<file path="src/rtl/npu_pkg.sv">
// rtl/npu_pkg.sv - shared state type and buffer timing constant for the weight path
package npu_pkg;
  typedef enum logic [1:0] {WF_IDLE, WF_FETCH, WF_DRAIN, WF_DONE} wf_state_e;
  localparam int WBUF_RD_LATENCY = 2;
endpackage

</file>
<file path="src/rtl/npu_sync_fifo.sv">
// rtl/npu_sync_fifo.sv - synchronous FIFO with occupancy count, async active-low reset
module npu_sync_fifo #(
  parameter int WIDTH = 129,
  parameter int DEPTH = 4
) (
  input  logic                       clk,
  input  logic                       rst_n,
  input  logic                       push,
  input  logic [WIDTH-1:0]           push_data,
  input  logic                       pop,
  output logic [WIDTH-1:0]           head,
  output logic [$clog2(DEPTH+1)-1:0] count,
  output logic                       empty
);
  localparam int CW = $clog2(DEPTH+1);
  localparam int PW = (DEPTH > 1) ? $clog2(DEPTH) : 1;
  localparam logic [PW-1:0] LAST_PTR = PW'(DEPTH - 1);
  localparam logic [CW-1:0] FULL_CNT = CW'(DEPTH);

  logic [WIDTH-1:0] mem [DEPTH];
  logic [PW-1:0]    wr_ptr, rd_ptr;
  logic             do_push, do_pop;

  assign empty   = (count == '0);
  assign do_push = push & (count != FULL_CNT);
  assign do_pop  = pop & ~empty;
  assign head    = mem[rd_ptr];

  always_ff @(posedge clk or negedge rst_n) begin
    if (!rst_n) begin
      wr_ptr <= '0;
      rd_ptr <= '0;
      count  <= '0;
      for (int i = 0; i < DEPTH; i++) mem[i] <= '0;
    end else begin
      if (do_push) begin
        mem[wr_ptr] <= push_data;
        wr_ptr      <= (wr_ptr == LAST_PTR) ? '0 : wr_ptr + 1'b1;
      end
      if (do_pop) rd_ptr <= (rd_ptr == LAST_PTR) ? '0 : rd_ptr + 1'b1;
      case ({do_push, do_pop})
        2'b10:   count <= count + 1'b1;
        2'b01:   count <= count - 1'b1;
        default: count <= count;
      endcase
    end
  end
endmodule

</file>
<file path="src/rtl/weight_fetch_sched.sv">
// rtl/weight_fetch_sched.sv - weight buffer read sequencer / DMA write arbiter
// Optional perf counters: define WEIGHT_FETCH_PERF_EN.
module weight_fetch_sched
  import npu_pkg::*;
#(
  parameter int DATA_WIDTH   = 128,
  parameter int ADDR_WIDTH   = 14,
  parameter int LEN_WIDTH    = 14,
  parameter int REP_WIDTH    = 8,
  parameter int FIFO_DEPTH   = 4,
  parameter int RD_BURST_MAX = 8
) (
  input  logic                  clk,
  input  logic                  rst_n,
  input  logic                  cmd_valid,
  output logic                  cmd_ready,
  input  logic [ADDR_WIDTH-1:0] cmd_base,
  input  logic [LEN_WIDTH-1:0]  cmd_len,
  input  logic [REP_WIDTH-1:0]  cmd_repeat,
  input  logic                  dma_wr_valid,
  output logic                  dma_wr_ready,
  input  logic [ADDR_WIDTH-1:0] dma_wr_addr,
  input  logic [DATA_WIDTH-1:0] dma_wr_data,
  output logic                  buf_wr_en,
  output logic [ADDR_WIDTH-1:0] buf_wr_addr,
  output logic [DATA_WIDTH-1:0] buf_wr_data,
  output logic                  buf_rd_en,
  output logic [ADDR_WIDTH-1:0] buf_rd_addr,
  input  logic [DATA_WIDTH-1:0] buf_rd_data,
  input  logic                  buf_rd_valid,
  output logic                  w_valid,
  input  logic                  w_ready,
  output logic [DATA_WIDTH-1:0] w_data,
  output logic                  w_last,
  output logic                  busy,
`ifdef WEIGHT_FETCH_PERF_EN
  output logic [31:0]           perf_stall_cycles,
  output logic [31:0]           perf_wr_preempt,
`endif
  output logic                  done
);
  localparam int OW   = $clog2(WBUF_RD_LATENCY + 1);
  localparam int CW   = $clog2(FIFO_DEPTH + 1);
  localparam int SW   = $clog2(RD_BURST_MAX + 1);
  localparam int SUMW = ((OW > CW) ? OW : CW) + 1;
  localparam logic [SUMW-1:0] DEPTH_C = SUMW'(FIFO_DEPTH);
  localparam logic [SW-1:0]   BURST_C = SW'(RD_BURST_MAX);

  wf_state_e                  state;
  logic [ADDR_WIDTH-1:0]      base_q;
  logic [LEN_WIDTH-1:0]       len_q, offset;
  logic [REP_WIDTH-1:0]       passes_q, pass_q;
  logic [OW-1:0]              outstanding;
  logic [WBUF_RD_LATENCY-1:0] tag_sr;
  logic [SW-1:0]              rd_streak;
  logic [CW-1:0]              fifo_count;
  logic                       fifo_empty;
  logic [DATA_WIDTH:0]        fifo_head;
  logic                       accept, credit, read_req, last_read, ret_valid, pop;

  assign accept    = cmd_valid & cmd_ready;
  assign credit    = (SUMW'(outstanding) + SUMW'(fifo_count)) < DEPTH_C;
  assign read_req  = (state == WF_FETCH) & credit;
  assign last_read = (offset == len_q - LEN_WIDTH'(1)) & (pass_q == passes_q - REP_WIDTH'(1));

  assign dma_wr_ready = dma_wr_valid & (~read_req | (rd_streak >= BURST_C));
  assign buf_wr_en    = dma_wr_valid & dma_wr_ready;
  assign buf_wr_addr  = dma_wr_addr;
  assign buf_wr_data  = dma_wr_data;
  assign buf_rd_en    = read_req & ~buf_wr_en;
  assign buf_rd_addr  = base_q + ADDR_WIDTH'(offset);

  // Returns arriving with nothing outstanding belong to a command killed by reset.
  assign ret_valid = buf_rd_valid & (outstanding != '0);
  assign w_valid   = ~fifo_empty;
  assign w_data    = fifo_head[DATA_WIDTH-1:0];
  assign w_last    = fifo_head[DATA_WIDTH];
  assign pop       = w_valid & w_ready;

  always_ff @(posedge clk or negedge rst_n) begin
    if (!rst_n) begin
      state     <= WF_IDLE;
      cmd_ready <= 1'b1;
      busy      <= 1'b0;
      done      <= 1'b0;
      base_q    <= '0;
      len_q     <= '0;
      passes_q  <= '0;
      offset    <= '0;
      pass_q    <= '0;
    end else begin
      done <= 1'b0;
      case (state)
        WF_IDLE: if (accept) begin
          base_q    <= cmd_base;
          len_q     <= cmd_len;
          passes_q  <= (cmd_repeat == '0) ? REP_WIDTH'(1) : cmd_repeat;
          offset    <= '0;
          pass_q    <= '0;
          cmd_ready <= 1'b0;
          busy      <= 1'b1;
          if (cmd_len == '0) begin
            state <= WF_DONE;
            done  <= 1'b1;
          end else begin
            state <= WF_FETCH;
          end
        end
        WF_FETCH: if (buf_rd_en) begin
          if (offset == len_q - LEN_WIDTH'(1)) begin
            offset <= '0;
            pass_q <= pass_q + 1'b1;
          end else begin
            offset <= offset + 1'b1;
          end
          if (last_read) state <= WF_DRAIN;
        end
        WF_DRAIN: if (outstanding == '0 && fifo_empty) begin
          state <= WF_DONE;
          done  <= 1'b1;
        end
        default: begin
          state     <= WF_IDLE;
          cmd_ready <= 1'b1;
          busy      <= 1'b0;
        end
      endcase
    end
  end

  always_ff @(posedge clk or negedge rst_n) begin
    if (!rst_n) begin
      outstanding <= '0;
      tag_sr      <= '0;
      rd_streak   <= '0;
    end else begin
      case ({buf_rd_en, ret_valid})
        2'b10:   outstanding <= outstanding + 1'b1;
        2'b01:   outstanding <= outstanding - 1'b1;
        default: outstanding <= outstanding;
      endcase
      tag_sr <= {tag_sr[WBUF_RD_LATENCY-2:0], buf_rd_en & last_read};
      if (!dma_wr_valid || buf_wr_en) rd_streak <= '0;
      else if (buf_rd_en && rd_streak != BURST_C) rd_streak <= rd_streak + 1'b1;
    end
  end

  npu_sync_fifo #(
    .WIDTH(DATA_WIDTH + 1),
    .DEPTH(FIFO_DEPTH)
  ) u_out_fifo (
    .clk      (clk),
    .rst_n    (rst_n),
    .push     (ret_valid),
    .push_data({tag_sr[WBUF_RD_LATENCY-1], buf_rd_data}),
    .pop      (pop),
    .head     (fifo_head),
    .count    (fifo_count),
    .empty    (fifo_empty)
  );

`ifdef WEIGHT_FETCH_PERF_EN
  always_ff @(posedge clk or negedge rst_n) begin
    if (!rst_n) begin
      perf_stall_cycles <= '0;
      perf_wr_preempt   <= '0;
    end else if (accept) begin
      perf_stall_cycles <= '0;
      perf_wr_preempt   <= '0;
    end else begin
      if (busy && w_valid && !w_ready && perf_stall_cycles != '1)
        perf_stall_cycles <= perf_stall_cycles + 1'b1;
      if (buf_wr_en && read_req && perf_wr_preempt != '1)
        perf_wr_preempt <= perf_wr_preempt + 1'b1;
    end
  end
`endif
endmodule

</file>
<file path="config.mk">
export PLATFORM = ihp-sg13g2
export DESIGN_NAME = weight_fetch_sched
export DESIGN_NICKNAME = d
export VERILOG_FILES = /design/src/rtl/npu_pkg.sv /design/src/rtl/npu_sync_fifo.sv /design/src/rtl/weight_fetch_sched.sv
export SDC_FILE = /design/constraint.sdc
export NUM_CORES = 1
export LEC_CHECK = 0
export BUFFER_PORTS_ARGS = -buffer_cell sg13g2_buf_2
export CORE_MARGIN = 20
export CORE_UTILIZATION = 45
export CTS_CLUSTER_DIAMETER = 150
export DETAILED_ROUTE_END_ITERATION = 16
export PLACE_DENSITY = 0.67
export REMOVE_ABC_BUFFERS = 1
export SYNTH_ARGS = -nofsm -noshare
export SYNTH_HDL_FRONTEND = slang
export SYNTH_SLANG_ARGS = --single-unit
</file>
<file path="constraint.sdc">
create_clock -name clk -period 3.9 [get_ports clk]
set_input_delay 0.195 -clock clk [delete_from_list [all_inputs] [get_ports clk]]
set_output_delay 0.195 -clock clk [all_outputs]
set_load 0.01 [all_outputs]
</file>
# After elaboration in Yosys (flattened, before gate mapping)
# Cells that the tools add are included.
word_totals:
  regBits: 594
  in_bits: 312
  out_inout_bits: 292
  word_cells: 128
classes:
  addsub: 13
  order_cmp: 5
  eq_ne: 17
  mux: 35
  bitwise: 18
  reduce_logical: 21
ops:
  columns: ["op", "n"]
  rows:
  - ["bitwise mux 516 bit", 1]
  - ["2-to-1 mux 129 bit", 3]
  - ["binary-select mux 129 bit (select 2 bit)", 1]
  - ["demux 129 bit (select 2 bit)", 1]
  - ["2-to-1 mux 14 bit", 3]
  - ["2-to-1 mux 8 bit", 4]
  - ["one-hot mux 14 bit (2 select lines)", 1]
  - ["one-hot mux 8 bit (2 select lines)", 1]
  - ["adder 14 x 1 -> 14 bit, second input constant", 1]
  - ["adder 14 bit", 1]
  - ["equality test 14 bit", 1]
  - ["logical NOT 14 bit", 1]
  - ["2-to-1 mux 2 bit", 7]
  - ["subtractor 14 x 1 -> 14 bit, second input constant", 1]
  - ["AND 1 bit", 11]
  - ["equality test 2 bit, second input constant", 5]
  - ["nonzero test 2 bit", 5]
  - ["adder 8 x 1 -> 8 bit, second input constant", 1]
  - ["equality test 8 bit", 1]
  - ["logical NOT 8 bit", 1]
  - ["2-to-1 mux 4 bit", 2]
  - ["inequality test 2 bit, second input constant", 4]
  - ["AND reduction 4 bit", 2]
  - ["subtractor 8 x 1 -> 8 bit, second input constant", 1]
  - ["other kinds (30)", 49]

# Depth between registers and ports, before layout
# Gate-level depths: netlist of run 1.
logic_depth:
  ltp_word: 12
  depth_mapped: 12
  ltp_nobuf: 8

# Hierarchy
# From an unflattened synthesis of run 1, not the netlist that was laid out.
hier_totals:
  hier_cells: 1918
  area_unflattened_um2: 51599.5
modules_own_cells:
  columns: ["module", "instances", "cells_per_inst", "area_each_um2", "seq_area_each_um2"]
  rows:
  - ["npu_sync_fifo", 1, 1301, 42792.6, 25621.1]
  - ["weight_fetch_sched", 1, 617, 8806.8, 3478.2]

# Worst setup path before layout of run 1
# OpenSTA, ideal clock, no wires.
synth_path:
  path_type: "flip-flop to flip-flop"
  from: "reg len_q[0]"
  to: "reg offset[4]"
  t_arrival_ps: 1484
  required_time_ps: 3781
  slack_ps: 2297
  stages_incl_launch_ff: 13
  n_path_buf: 4
  synth_period_minus_slack_ps: 1603
  path_cell_list: "dfrbpq_1 > buf_8 > nor3_2 > xnor2_1 > nand3b_1 > a221oi_1 > nand4_1 > nor4_2 > buf_8 > nand2b_2 > buf_8 > buf_16 > nor2_2"
synth_between:
  elab_chain_cells: 5
synth_rtl:
  columns: ["item", "line", "source"]
  rows:
  - ["start, declared", "weight_fetch_sched.sv:51", "logic [LEN_WIDTH-1:0] len_q, offset;"]
  - ["start signal, assigned", "weight_fetch_sched.sv:96", "len_q <= cmd_len;"]
  - ["subtractor 14 x 1 -> 14 bit", "weight_fetch_sched.sv:110", "if (offset == len_q - LEN_WIDTH'(1)) begin"]
  - ["equality test 14 bit", "weight_fetch_sched.sv:110", null]
  - ["2-to-1 mux 14 bit", "weight_fetch_sched.sv:110", null]
  - ["2-to-1 mux 14 bit", "weight_fetch_sched.sv:109", "WF_FETCH: if (buf_rd_en) begin"]
  - ["one-hot mux 14 bit (2 select lines)", "weight_fetch_sched.sv:93", "case (state)"]
  - ["end signal, assigned", "weight_fetch_sched.sv:114", "offset <= offset + 1'b1;"]
  - ["end, declared", "weight_fetch_sched.sv:51", null]
# No other way between the ends. The select of a mux whose other input is x is not followed.
# A chain may end at the register's enable or synchronous reset.

# Worst setup path in the final report of run 1
layout_path:
  from: "reg u_out_fifo.rd_ptr[0]"
  to: "out w_data[112]"
layout_between:
  elab_chain_cells: 4
layout_rtl:
  columns: ["item", "line", "source"]
  rows:
  - ["start, declared", "npu_sync_fifo.sv:21", "logic [PW-1:0] wr_ptr, rd_ptr;"]
  - ["start signal, assigned", "npu_sync_fifo.sv:40", "if (do_pop) rd_ptr <= (rd_ptr == LAST_PTR) ? '0 : rd_ptr + 1'b1;"]
  - ["inverter 2 -> 3 bit (implied by the code)", "npu_sync_fifo.sv:27", "assign head = mem[rd_ptr];"]
  - ["binary-select mux 129 bit (select 2 bit)", "npu_sync_fifo.sv:27", null]
  - ["2-to-1 mux 129 bit (implied by the code) (2 in series)", "npu_sync_fifo.sv:27", null]
  - ["end, declared", "weight_fetch_sched.sv:33", "output logic [DATA_WIDTH-1:0] w_data,"]
# No other way between the ends. The select of a mux whose other input is x is not followed.

==> flow_results.xml, run 1 <==
<?xml version="1.0" encoding="UTF-8"?>
<metrics>
  <group name="timing">
    <metric name="unrepaired_setup_endpoints_after_global_routing" unit="">false</metric>
    <metric name="finalSetupViolations" unit="">0</metric>
    <metric name="finClkSkew" unit="ps">33.1</metric>
    <metric name="worstMarginPinSlew" unit="ps">715</metric>
    <metric name="final.period_utilization" unit="%">61.1</metric>
    <metric name="timing.hold.ws" unit="ps">55.9</metric>
    <metric name="layout_setup_ws" unit="ps">1520</metric>
    <metric name="final_max_slew_viol_count" unit="">0</metric>
    <metric name="hold_violations" unit="">0</metric>
    <metric name="clock.fmax" unit="MHz">420</metric>
    <metric name="max-slew-margin-rel" unit="%">71.5</metric>
    <metric name="fanout_violations" unit="">1</metric>
    <metric name="finalCriticalPeriod" unit="ps">2380</metric>
  </group>
  <group name="route">
    <metric name="first_pass_iters" unit="">5</metric>
    <metric name="route.detailed.wl_per_inst" unit="um">51.0</metric>
    <metric name="drcViolationCount" unit="">0</metric>
    <metric name="routed_wirelength" unit="um">122000</metric>
    <metric name="drt.antenna.violating_nets" unit="">0</metric>
    <metric name="via_count" unit="">17000</metric>
    <metric name="drt_first_iter_violations" unit="">664</metric>
    <metric name="routed_via_density" unit="">7.12</metric>
  </group>
  <group name="synth">
    <metric name="post_synth.cell_area_avg" unit="sq um">25.8</metric>
    <metric name="synth_flop_cell" unit="">dfrbpq_1</metric>
    <metric name="area_fraction_of_the_dominant_cell_type_after_synthesis" unit="%">58.0</metric>
    <metric name="ys_types" unit="">35</metric>
    <metric name="synth_area_leaders" unit="">dfrbpq_1 (58%), mux2_1 (20%), mux4_1 (9.8%)</metric>
    <metric name="yosysMostFrequentCell" unit="">dfrbpq_1</metric>
    <metric name="synth_top_area_cell" unit="">dfrbpq_1</metric>
    <metric name="ys_top_cells_by_count" unit="">dfrbpq_1 (594), mux2_1 (554), buf_1 (251)</metric>
    <metric name="syn-cell-area" unit="sq mm">0.0502</metric>
    <metric name="synth-seq-area-share" unit="%">58.0</metric>
    <metric name="synth_seq_cells" unit="">594</metric>
    <metric name="post_synthesis_instance_total" unit="">1943</metric>
    <metric name="yosysWarnings" unit="">1</metric>
  </group>
  <group name="run_status">
    <metric name="failing_checks" unit="">max-fanout violations</metric>
    <metric name="run_status" unit="">finished, violations left</metric>
  </group>
  <group name="cts">
    <metric name="cts_made_buffers" unit="">92</metric>
    <metric name="clock_tree.htree_level_count" unit="">4</metric>
    <metric name="cts_tree" unit="">done</metric>
    <metric name="cts_resized" unit="">0</metric>
    <metric name="clock_latency" unit="ps">350</metric>
    <metric name="clkSlewWorstSetupHoldPaths" unit="ps">20</metric>
    <metric name="post-cts-setup-buffer-count" unit="">0</metric>
    <metric name="clock_tree.buffer_depth" unit="">3</metric>
    <metric name="numClockSinks" unit="">594</metric>
    <metric name="cts.root.buffer_cell" unit="">buf_16</metric>
  </group>
  <group name="floorplanning">
    <metric name="nWellTaps" unit="">0</metric>
    <metric name="num_rows" unit="">87</metric>
    <metric name="ios" unit="">604</metric>
    <metric name="start_util" unit="%">45.8</metric>
    <metric name="core_area" unit="sq mm">0.110</metric>
    <metric name="die_height" unit="um">374</metric>
    <metric name="fp.dieArea" unit="sq mm">0.140</metric>
    <metric name="die_w" unit="um">374</metric>
  </group>
  <group name="worst_setup_path">
    <metric name="criticalPathCategory" unit="">flop to primary output</metric>
    <metric name="crit_buf_inv" unit="">4</metric>
    <metric name="max_stage_delay" unit="ps">430</metric>
    <metric name="r2r_start" unit="">outstanding[1]</metric>
    <metric name="worst_setup_path_end_kind" unit="">primary output</metric>
    <metric name="first_element_of_the_critical_path" unit="">u_out_fifo.rd_ptr[0]</metric>
    <metric name="crit_required" unit="ps">3700</metric>
    <metric name="critPathMaxFanout" unit="">8</metric>
    <metric name="highest_delay_cell_along_the_critical_path" unit="">buf_1</metric>
    <metric name="element_type_at_the_critical_path_start" unit="">flop</metric>
    <metric name="timing.critical_path.arrival" unit="ps">2190</metric>
    <metric name="worstPathCellList" unit="">buf_2, buf_1, buf_1, mux4_1, buf_2</metric>
    <metric name="path_delay_family" unit="">buffers and inverters</metric>
  </group>
  <group name="hold_path">
    <metric name="holdCritStartpoint" unit="">cmd_base[1]</metric>
    <metric name="timing.hold.worst.class" unit="">input port to flop</metric>
  </group>
  <group name="grt">
    <metric name="global_route.overflow_total" unit="">0</metric>
    <metric name="first_pass_grt_wire_length" unit="um">169000</metric>
    <metric name="gr-usage-all-layers" unit="%">11.0</metric>
    <metric name="first_global_vias" unit="">18900</metric>
    <metric name="maximum_number_of_pins_on_one_net_before_global_route_repair" unit="">17</metric>
    <metric name="number_of_antenna_violations_at_the_first_check_in_global_routing" unit="">0</metric>
  </group>
  <group name="finish">
    <metric name="n_antenna_cell" unit="">0</metric>
    <metric name="drive_above_1_share" unit="%">18.8</metric>
    <metric name="areaGrowthSynthToFinish" unit="%">15.8</metric>
    <metric name="count_of_filler_cells_inserted_in_the_layout" unit="">5460</metric>
    <metric name="final_cells" unit="">2382</metric>
    <metric name="final_cell_area" unit="sq mm">0.0581</metric>
    <metric name="finish.net_count" unit="">2689</metric>
  </group>
  <group name="placed_design">
    <metric name="routabilityCongestion" unit="">0.549</metric>
    <metric name="dp_cells" unit="">2211</metric>
    <metric name="dpl.hpwl" unit="um">94600</metric>
    <metric name="post_dp_cell_area" unit="sq mm">0.0525</metric>
    <metric name="dp_slack" unit="ps">1460</metric>
    <metric name="io_buffers" unit="">319</metric>
  </group>
  <group name="power">
    <metric name="leakage" unit="nW">3730</metric>
    <metric name="totalPowerFinal" unit="mW">25.8</metric>
    <metric name="power.density_cell_area" unit="mW/mm^2">444</metric>
    <metric name="vdd_drop_max" unit="mV">5.59</metric>
  </group>
  <group name="flow_run">
    <metric name="max_cap_viol_count" unit="">0</metric>
  </group>
</metrics>
-- path summary, 6_finish.rpt --
check,endpoint,slack (ps),depth (start not counted)
max,w_data[112],1520,5
min,base_q[1],60,2
max reg2reg,u_out_fifo.mem[447],1580,8
min reg2reg,tag_sr[1],190,0
max in group asynchronous,u_out_fifo.mem[315],2480,6
min in group asynchronous,rd_streak[2],340,2
-- timing repair --
| item | 4_1_cts | 5_1_grt |
|---|---|---|
| hold buffers | 4 | 68 |
| setup endpoints to repair | 0 | 0 |
| hold endpoints to repair | 4 | 194 |
-- flip-flops by register name, indices dropped and copies added, names as in the netlist --
signal             count
base_q                14
busy                   1
cmd_ready              1
done                   1
len_q                 14
offset                14
outstanding            2
pass_q                 8
passes_q               8
rd_streak              4
state                  2
tag_sr                 2
u_out_fifo.count       3
u_out_fifo.mem       516
u_out_fifo.rd_ptr      2
u_out_fifo.wr_ptr      2
-- report_power, final --
group / switching, mW / internal [mW] / total (mW)
logic: 2.95 / 4.35 / 7.30
registers: 1.01 / 12.0 / 13.0
clock network: 1.84 / 3.65 / 5.49
total: 5.80 / 20.0 / 25.8
-- cell type report --
cell class              instances  area, sq um  area share, %
flip-flops and latches        594        29100           50.0
clock inverters                 1         5.44        0.00936
multi-input cells            1033        18600           32.0
inverters                      20          109          0.187
repair buffers                636         5880           10.1
clock buffers                  98         4450           7.65
-- through the flow --
stage | utilization, % | TNS [ps]
finish | 53.0 | 0
global route | 53.0 | 0
CTS | 52.0 | 0
detailed placement | 47.9 | 0
global placement | 47.9 | 0
floorplan | - | -859370
-- kinds of logic after synthesis --
group | synth area share, %
multiplexers | 29.8
AO/OA/AOI/OAI | 1.46
buffers and inverters | 4.98
AND/OR/NAND/NOR | 3.85
flip-flops | 58.0
XOR/XNOR | 1.94
-- layout by cell type, fill, tap and decap left out, types with 11 or more instances in the layout --
cell type / count
buf_2: 334
xor2_1: 23
dlygate4sd3_1: 72
nor2b_1: 11
dfrbpq_1: 594
mux4_1: 129
buf_16: 98
nor3_1: 21
nand2_1: 39
a21oi_1: 27
buf_1: 230
nor2_1: 38
nand3_1: 19
o21ai_1: 34
inv_1: 21
mux2_1: 554
xnor2_1: 44
-- per-layer routing --
metal	track usage (%)	share of wire (%)	wire, um	vias to the layer above
Metal5	3.87	9.5	11500	-
Metal4	0.621	1.8	2160	166
Metal3	18.9	47	56800	266
Metal2	20.5	42	51100	8182
Metal1	-	-	-	8342
Power figures use the tool's default switching activity.
==> run 2, diff against run 1 <==
- ABC_AREA: unset -> 1
- PLACE_DENSITY: 0.67 -> 0.66
- clock period: 3.9 -> 2.31 ns (I/O delays scaled with it)
==> flow_results.xml, run 2 <==
<?xml version="1.0" encoding="UTF-8"?>
<metrics>
  <group name="floorplanning">
    <metric name="core_area" unit="sq mm">0.112</metric>
    <metric name="nWellTaps" unit="">0</metric>
    <metric name="fp.dieArea" unit="sq mm">0.142</metric>
    <metric name="num_rows" unit="">88</metric>
    <metric name="start_util" unit="%">45.7</metric>
    <metric name="die_w" unit="um">377</metric>
    <metric name="die_height" unit="um">377</metric>
    <metric name="ios" unit="">604</metric>
  </group>
  <group name="power">
    <metric name="power.density_cell_area" unit="mW/mm^2">698</metric>
    <metric name="power.share.clock" unit="%">21.7</metric>
    <metric name="p_sw" unit="mW">11.9</metric>
    <metric name="vdd_drop_max" unit="mV">44.0</metric>
    <metric name="power.sequential.fraction" unit="%">50.6</metric>
    <metric name="sw_frac_of_total" unit="%">27.9</metric>
    <metric name="cellInternalPower" unit="mW">30.9</metric>
    <metric name="combinationalPowerShare" unit="%">27.7</metric>
    <metric name="leakage" unit="nW">3610</metric>
  </group>
  <group name="finish">
    <metric name="areaGrowthSynthToFinish" unit="%">19.7</metric>
    <metric name="regMostFlops" unit="">u_out_fifo.mem</metric>
    <metric name="largest_register_ff_count" unit="">516</metric>
    <metric name="layout.cells.most_common_list" unit="">nand2_1 (869), dfrbpq_1 (593), o21ai_1 (536)</metric>
    <metric name="n_antenna_cell" unit="">0</metric>
    <metric name="multi_input_gate_area" unit="sq mm">0.0181</metric>
    <metric name="finalCoreUtilization" unit="%">54.7</metric>
    <metric name="count_of_filler_cells_inserted_in_the_layout" unit="">5999</metric>
    <metric name="finish.net_count" unit="">4186</metric>
    <metric name="final-seq-area" unit="sq mm">0.0291</metric>
    <metric name="final_cells" unit="">3878</metric>
    <metric name="mostFrequentLayoutCell" unit="">nand2_1</metric>
    <metric name="drive_above_1_share" unit="%">12.6</metric>
  </group>
  <group name="synth">
    <metric name="syn-cell-area" unit="sq mm">0.0512</metric>
    <metric name="ys_types" unit="">30</metric>
    <metric name="synth_seq_cells" unit="">594</metric>
    <metric name="post_synthesis_instance_total" unit="">3259</metric>
    <metric name="ys_top_cells_by_count" unit="">nand2_1 (869), dfrbpq_1 (594), o21ai_1 (536)</metric>
    <metric name="area_fraction_of_the_dominant_cell_type_after_synthesis" unit="%">56.8</metric>
    <metric name="synth_flop_cell" unit="">dfrbpq_1</metric>
    <metric name="synth_area_leaders" unit="">dfrbpq_1 (57%), nand2_1 (12%), o21ai_1 (9.5%)</metric>
    <metric name="yosysWarnings" unit="">1</metric>
    <metric name="yosysMostFrequentCell" unit="">nand2_1</metric>
    <metric name="synth-seq-area-share" unit="%">56.8</metric>
    <metric name="post_synth.cell_area_avg" unit="sq um">15.7</metric>
    <metric name="synth_top_area_cell" unit="">dfrbpq_1</metric>
  </group>
  <group name="grt">
    <metric name="global_route.overflow_total" unit="">0</metric>
    <metric name="gr-usage-all-layers" unit="%">11.9</metric>
    <metric name="first_pass_grt_wire_length" unit="um">192000</metric>
    <metric name="number_of_antenna_violations_at_the_first_check_in_global_routing" unit="">0</metric>
    <metric name="first_global_vias" unit="">24600</metric>
    <metric name="maximum_number_of_pins_on_one_net_before_global_route_repair" unit="">17</metric>
  </group>
  <group name="worst_setup_path">
    <metric name="critPathMaxFanout" unit="">8</metric>
    <metric name="crit_required" unit="ps">2190</metric>
    <metric name="criticalPathCategory" unit="">flop to primary output</metric>
    <metric name="timing.critical_path.arrival" unit="ps">1960</metric>
    <metric name="element_type_at_the_critical_path_start" unit="">flop</metric>
    <metric name="worst_setup_path_end_kind" unit="">primary output</metric>
    <metric name="worstRegToRegCells" unit="">15</metric>
  </group>
  <group name="cts">
    <metric name="clock_tree.buffer_depth" unit="">3</metric>
    <metric name="cts.root.buffer_cell" unit="">buf_16</metric>
    <metric name="cts_made_buffers" unit="">92</metric>
    <metric name="clock_tree.htree_level_count" unit="">4</metric>
    <metric name="clkSlewWorstSetupHoldPaths" unit="ps">30</metric>
    <metric name="cts_tree" unit="">done</metric>
    <metric name="clock_latency" unit="ps">340</metric>
    <metric name="numClockSinks" unit="">594</metric>
  </group>
  <group name="timing">
    <metric name="finClkSkew" unit="ps">13.0</metric>
    <metric name="max-slew-margin-rel" unit="%">86.1</metric>
    <metric name="final.period_utilization" unit="%">89.8</metric>
    <metric name="final_max_slew_viol_count" unit="">0</metric>
    <metric name="hold_violations" unit="">0</metric>
    <metric name="worstMarginPinSlew" unit="ps">348</metric>
    <metric name="fanout_violations" unit="">1</metric>
    <metric name="finalCriticalPeriod" unit="ps">2070</metric>
    <metric name="finalSetupTns" unit="ps">0</metric>
    <metric name="finalSetupViolations" unit="">0</metric>
    <metric name="timing.hold.ws" unit="ps">43.6</metric>
    <metric name="clock.fmax" unit="MHz">482</metric>
    <metric name="unrepaired_setup_endpoints_after_global_routing" unit="">false</metric>
  </group>
  <group name="placed_design">
    <metric name="io_buffers" unit="">319</metric>
    <metric name="routabilityCongestion" unit="">0.577</metric>
    <metric name="dpl.hpwl" unit="um">103000</metric>
    <metric name="dp_cells" unit="">3635</metric>
  </group>
  <group name="route">
    <metric name="via_count" unit="">23900</metric>
    <metric name="drt.antenna.violating_nets" unit="">0</metric>
    <metric name="route.detailed.wl_per_inst" unit="um">34.5</metric>
    <metric name="drcViolationCount" unit="">0</metric>
    <metric name="first_pass_iters" unit="">5</metric>
    <metric name="routed_wirelength" unit="um">134000</metric>
    <metric name="routed_via_density" unit="">6.15</metric>
    <metric name="drt_first_iter_violations" unit="">1115</metric>
  </group>
  <group name="flow_run">
    <metric name="max_cap_viol_count" unit="">0</metric>
  </group>
  <group name="hold_path">
    <metric name="timing.hold.worst.class" unit="">input port to flop</metric>
    <metric name="hold-path-cell-count" unit="">3</metric>
  </group>
  <group name="run_status">
    <metric name="run_status" unit="">finished, violations left</metric>
    <metric name="failing_checks" unit="">max-fanout violations</metric>
  </group>
</metrics>
[run 2: through the flow]
step	power, mW	setup WS, ps	area (sq um)
finish	42.8	236	61300
global route	45.1	18.6	61300
detailed placement	33.5	249	54500
floorplan	29.3	-4570	48200
CTS	43.0	189	61200
global placement	33.2	294	54500
[run 2: logic make-up (layout without fill, tap and decap cells)]
| logic type | after synthesis | count (layout) | share of synthesized area [%] |
|---|---|---|---|
| muxes | 23 | 23 | 0.815 |
| DFF | 594 | 594 | 56.8 |
| xor gates and xnor gates | 55 | 55 | 1.56 |
| and+or+nand+nor | 1061 | 1061 | 15.7 |
| buffers and inverters | 583 | 1202 | 7.97 |
| AOI/OAI and AO/OA | 943 | 943 | 17.2 |
[run 2: worst paths after layout]
kind | startpoint | endpoint | slack [ps]
max | u_out_fifo.rd_ptr[0] | w_data[65] | 240
min | buf_rd_data[11] | u_out_fifo.mem[11] | 40
max reg2reg | len_q[1] | pass_q[6] | 240
min reg2reg | tag_sr[0] | tag_sr[1] | 230
max in group asynchronous | rst_n | u_out_fifo.mem[227] | 1360
min in group asynchronous | rst_n | rd_streak[1] | 110
[run 2: worst max-delay path, cell delays in order, from the launching register on]
cell and delay, ps:
dfrbpq_1 270, buf_4 180, buf_1 190, buf_1 240
buf_1 200, buf_1 210, a21oi_1 100, a22oi_1 110
buf_2 120
[run 2: per-layer routing]
metal | vias to the layer above | part of all wire [%] | wire [um] | track usage, %
Metal1 | 12300 | - | - | -
Metal2 | 10900 | 42 | 56600 | 22.7
Metal3 | 475 | 46 | 62000 | 20.1
Metal4 | 174 | 2.7 | 3580 | 0.648
Metal5 | - | 8.8 | 11800 | 3.89
[run 2: final cells by class]
cell class / count / area share, %
Clock buffer: 98 / 7.25
Inverter: 196 / 1.75
Multi-Input combinational cell: 2082 / 29.4
Sequential cell: 594 / 47.5
Timing Repair Buffer: 908 / 14.1
[run 2: timing repair]
action	in CTS	in global routing
hold buffers	137	5
endpoints found under the hold margin	380	15
gates resized for setup	0	2
setup endpoints to repair	0	2
setup buffers	0	3
[run 2: power by group through the flow]
stage          combinational [mW]  sequential, mW  clock, mW
2_1_floorplan                7.68            21.6          0
3_3_place_gp                 11.5            21.7          0
3_5_place_dp                 11.7            21.7          0
4_1_cts                      12.0            21.6       9.35
5_1_grt                      13.4            22.0       9.73
6_report                     11.9            21.6       9.29
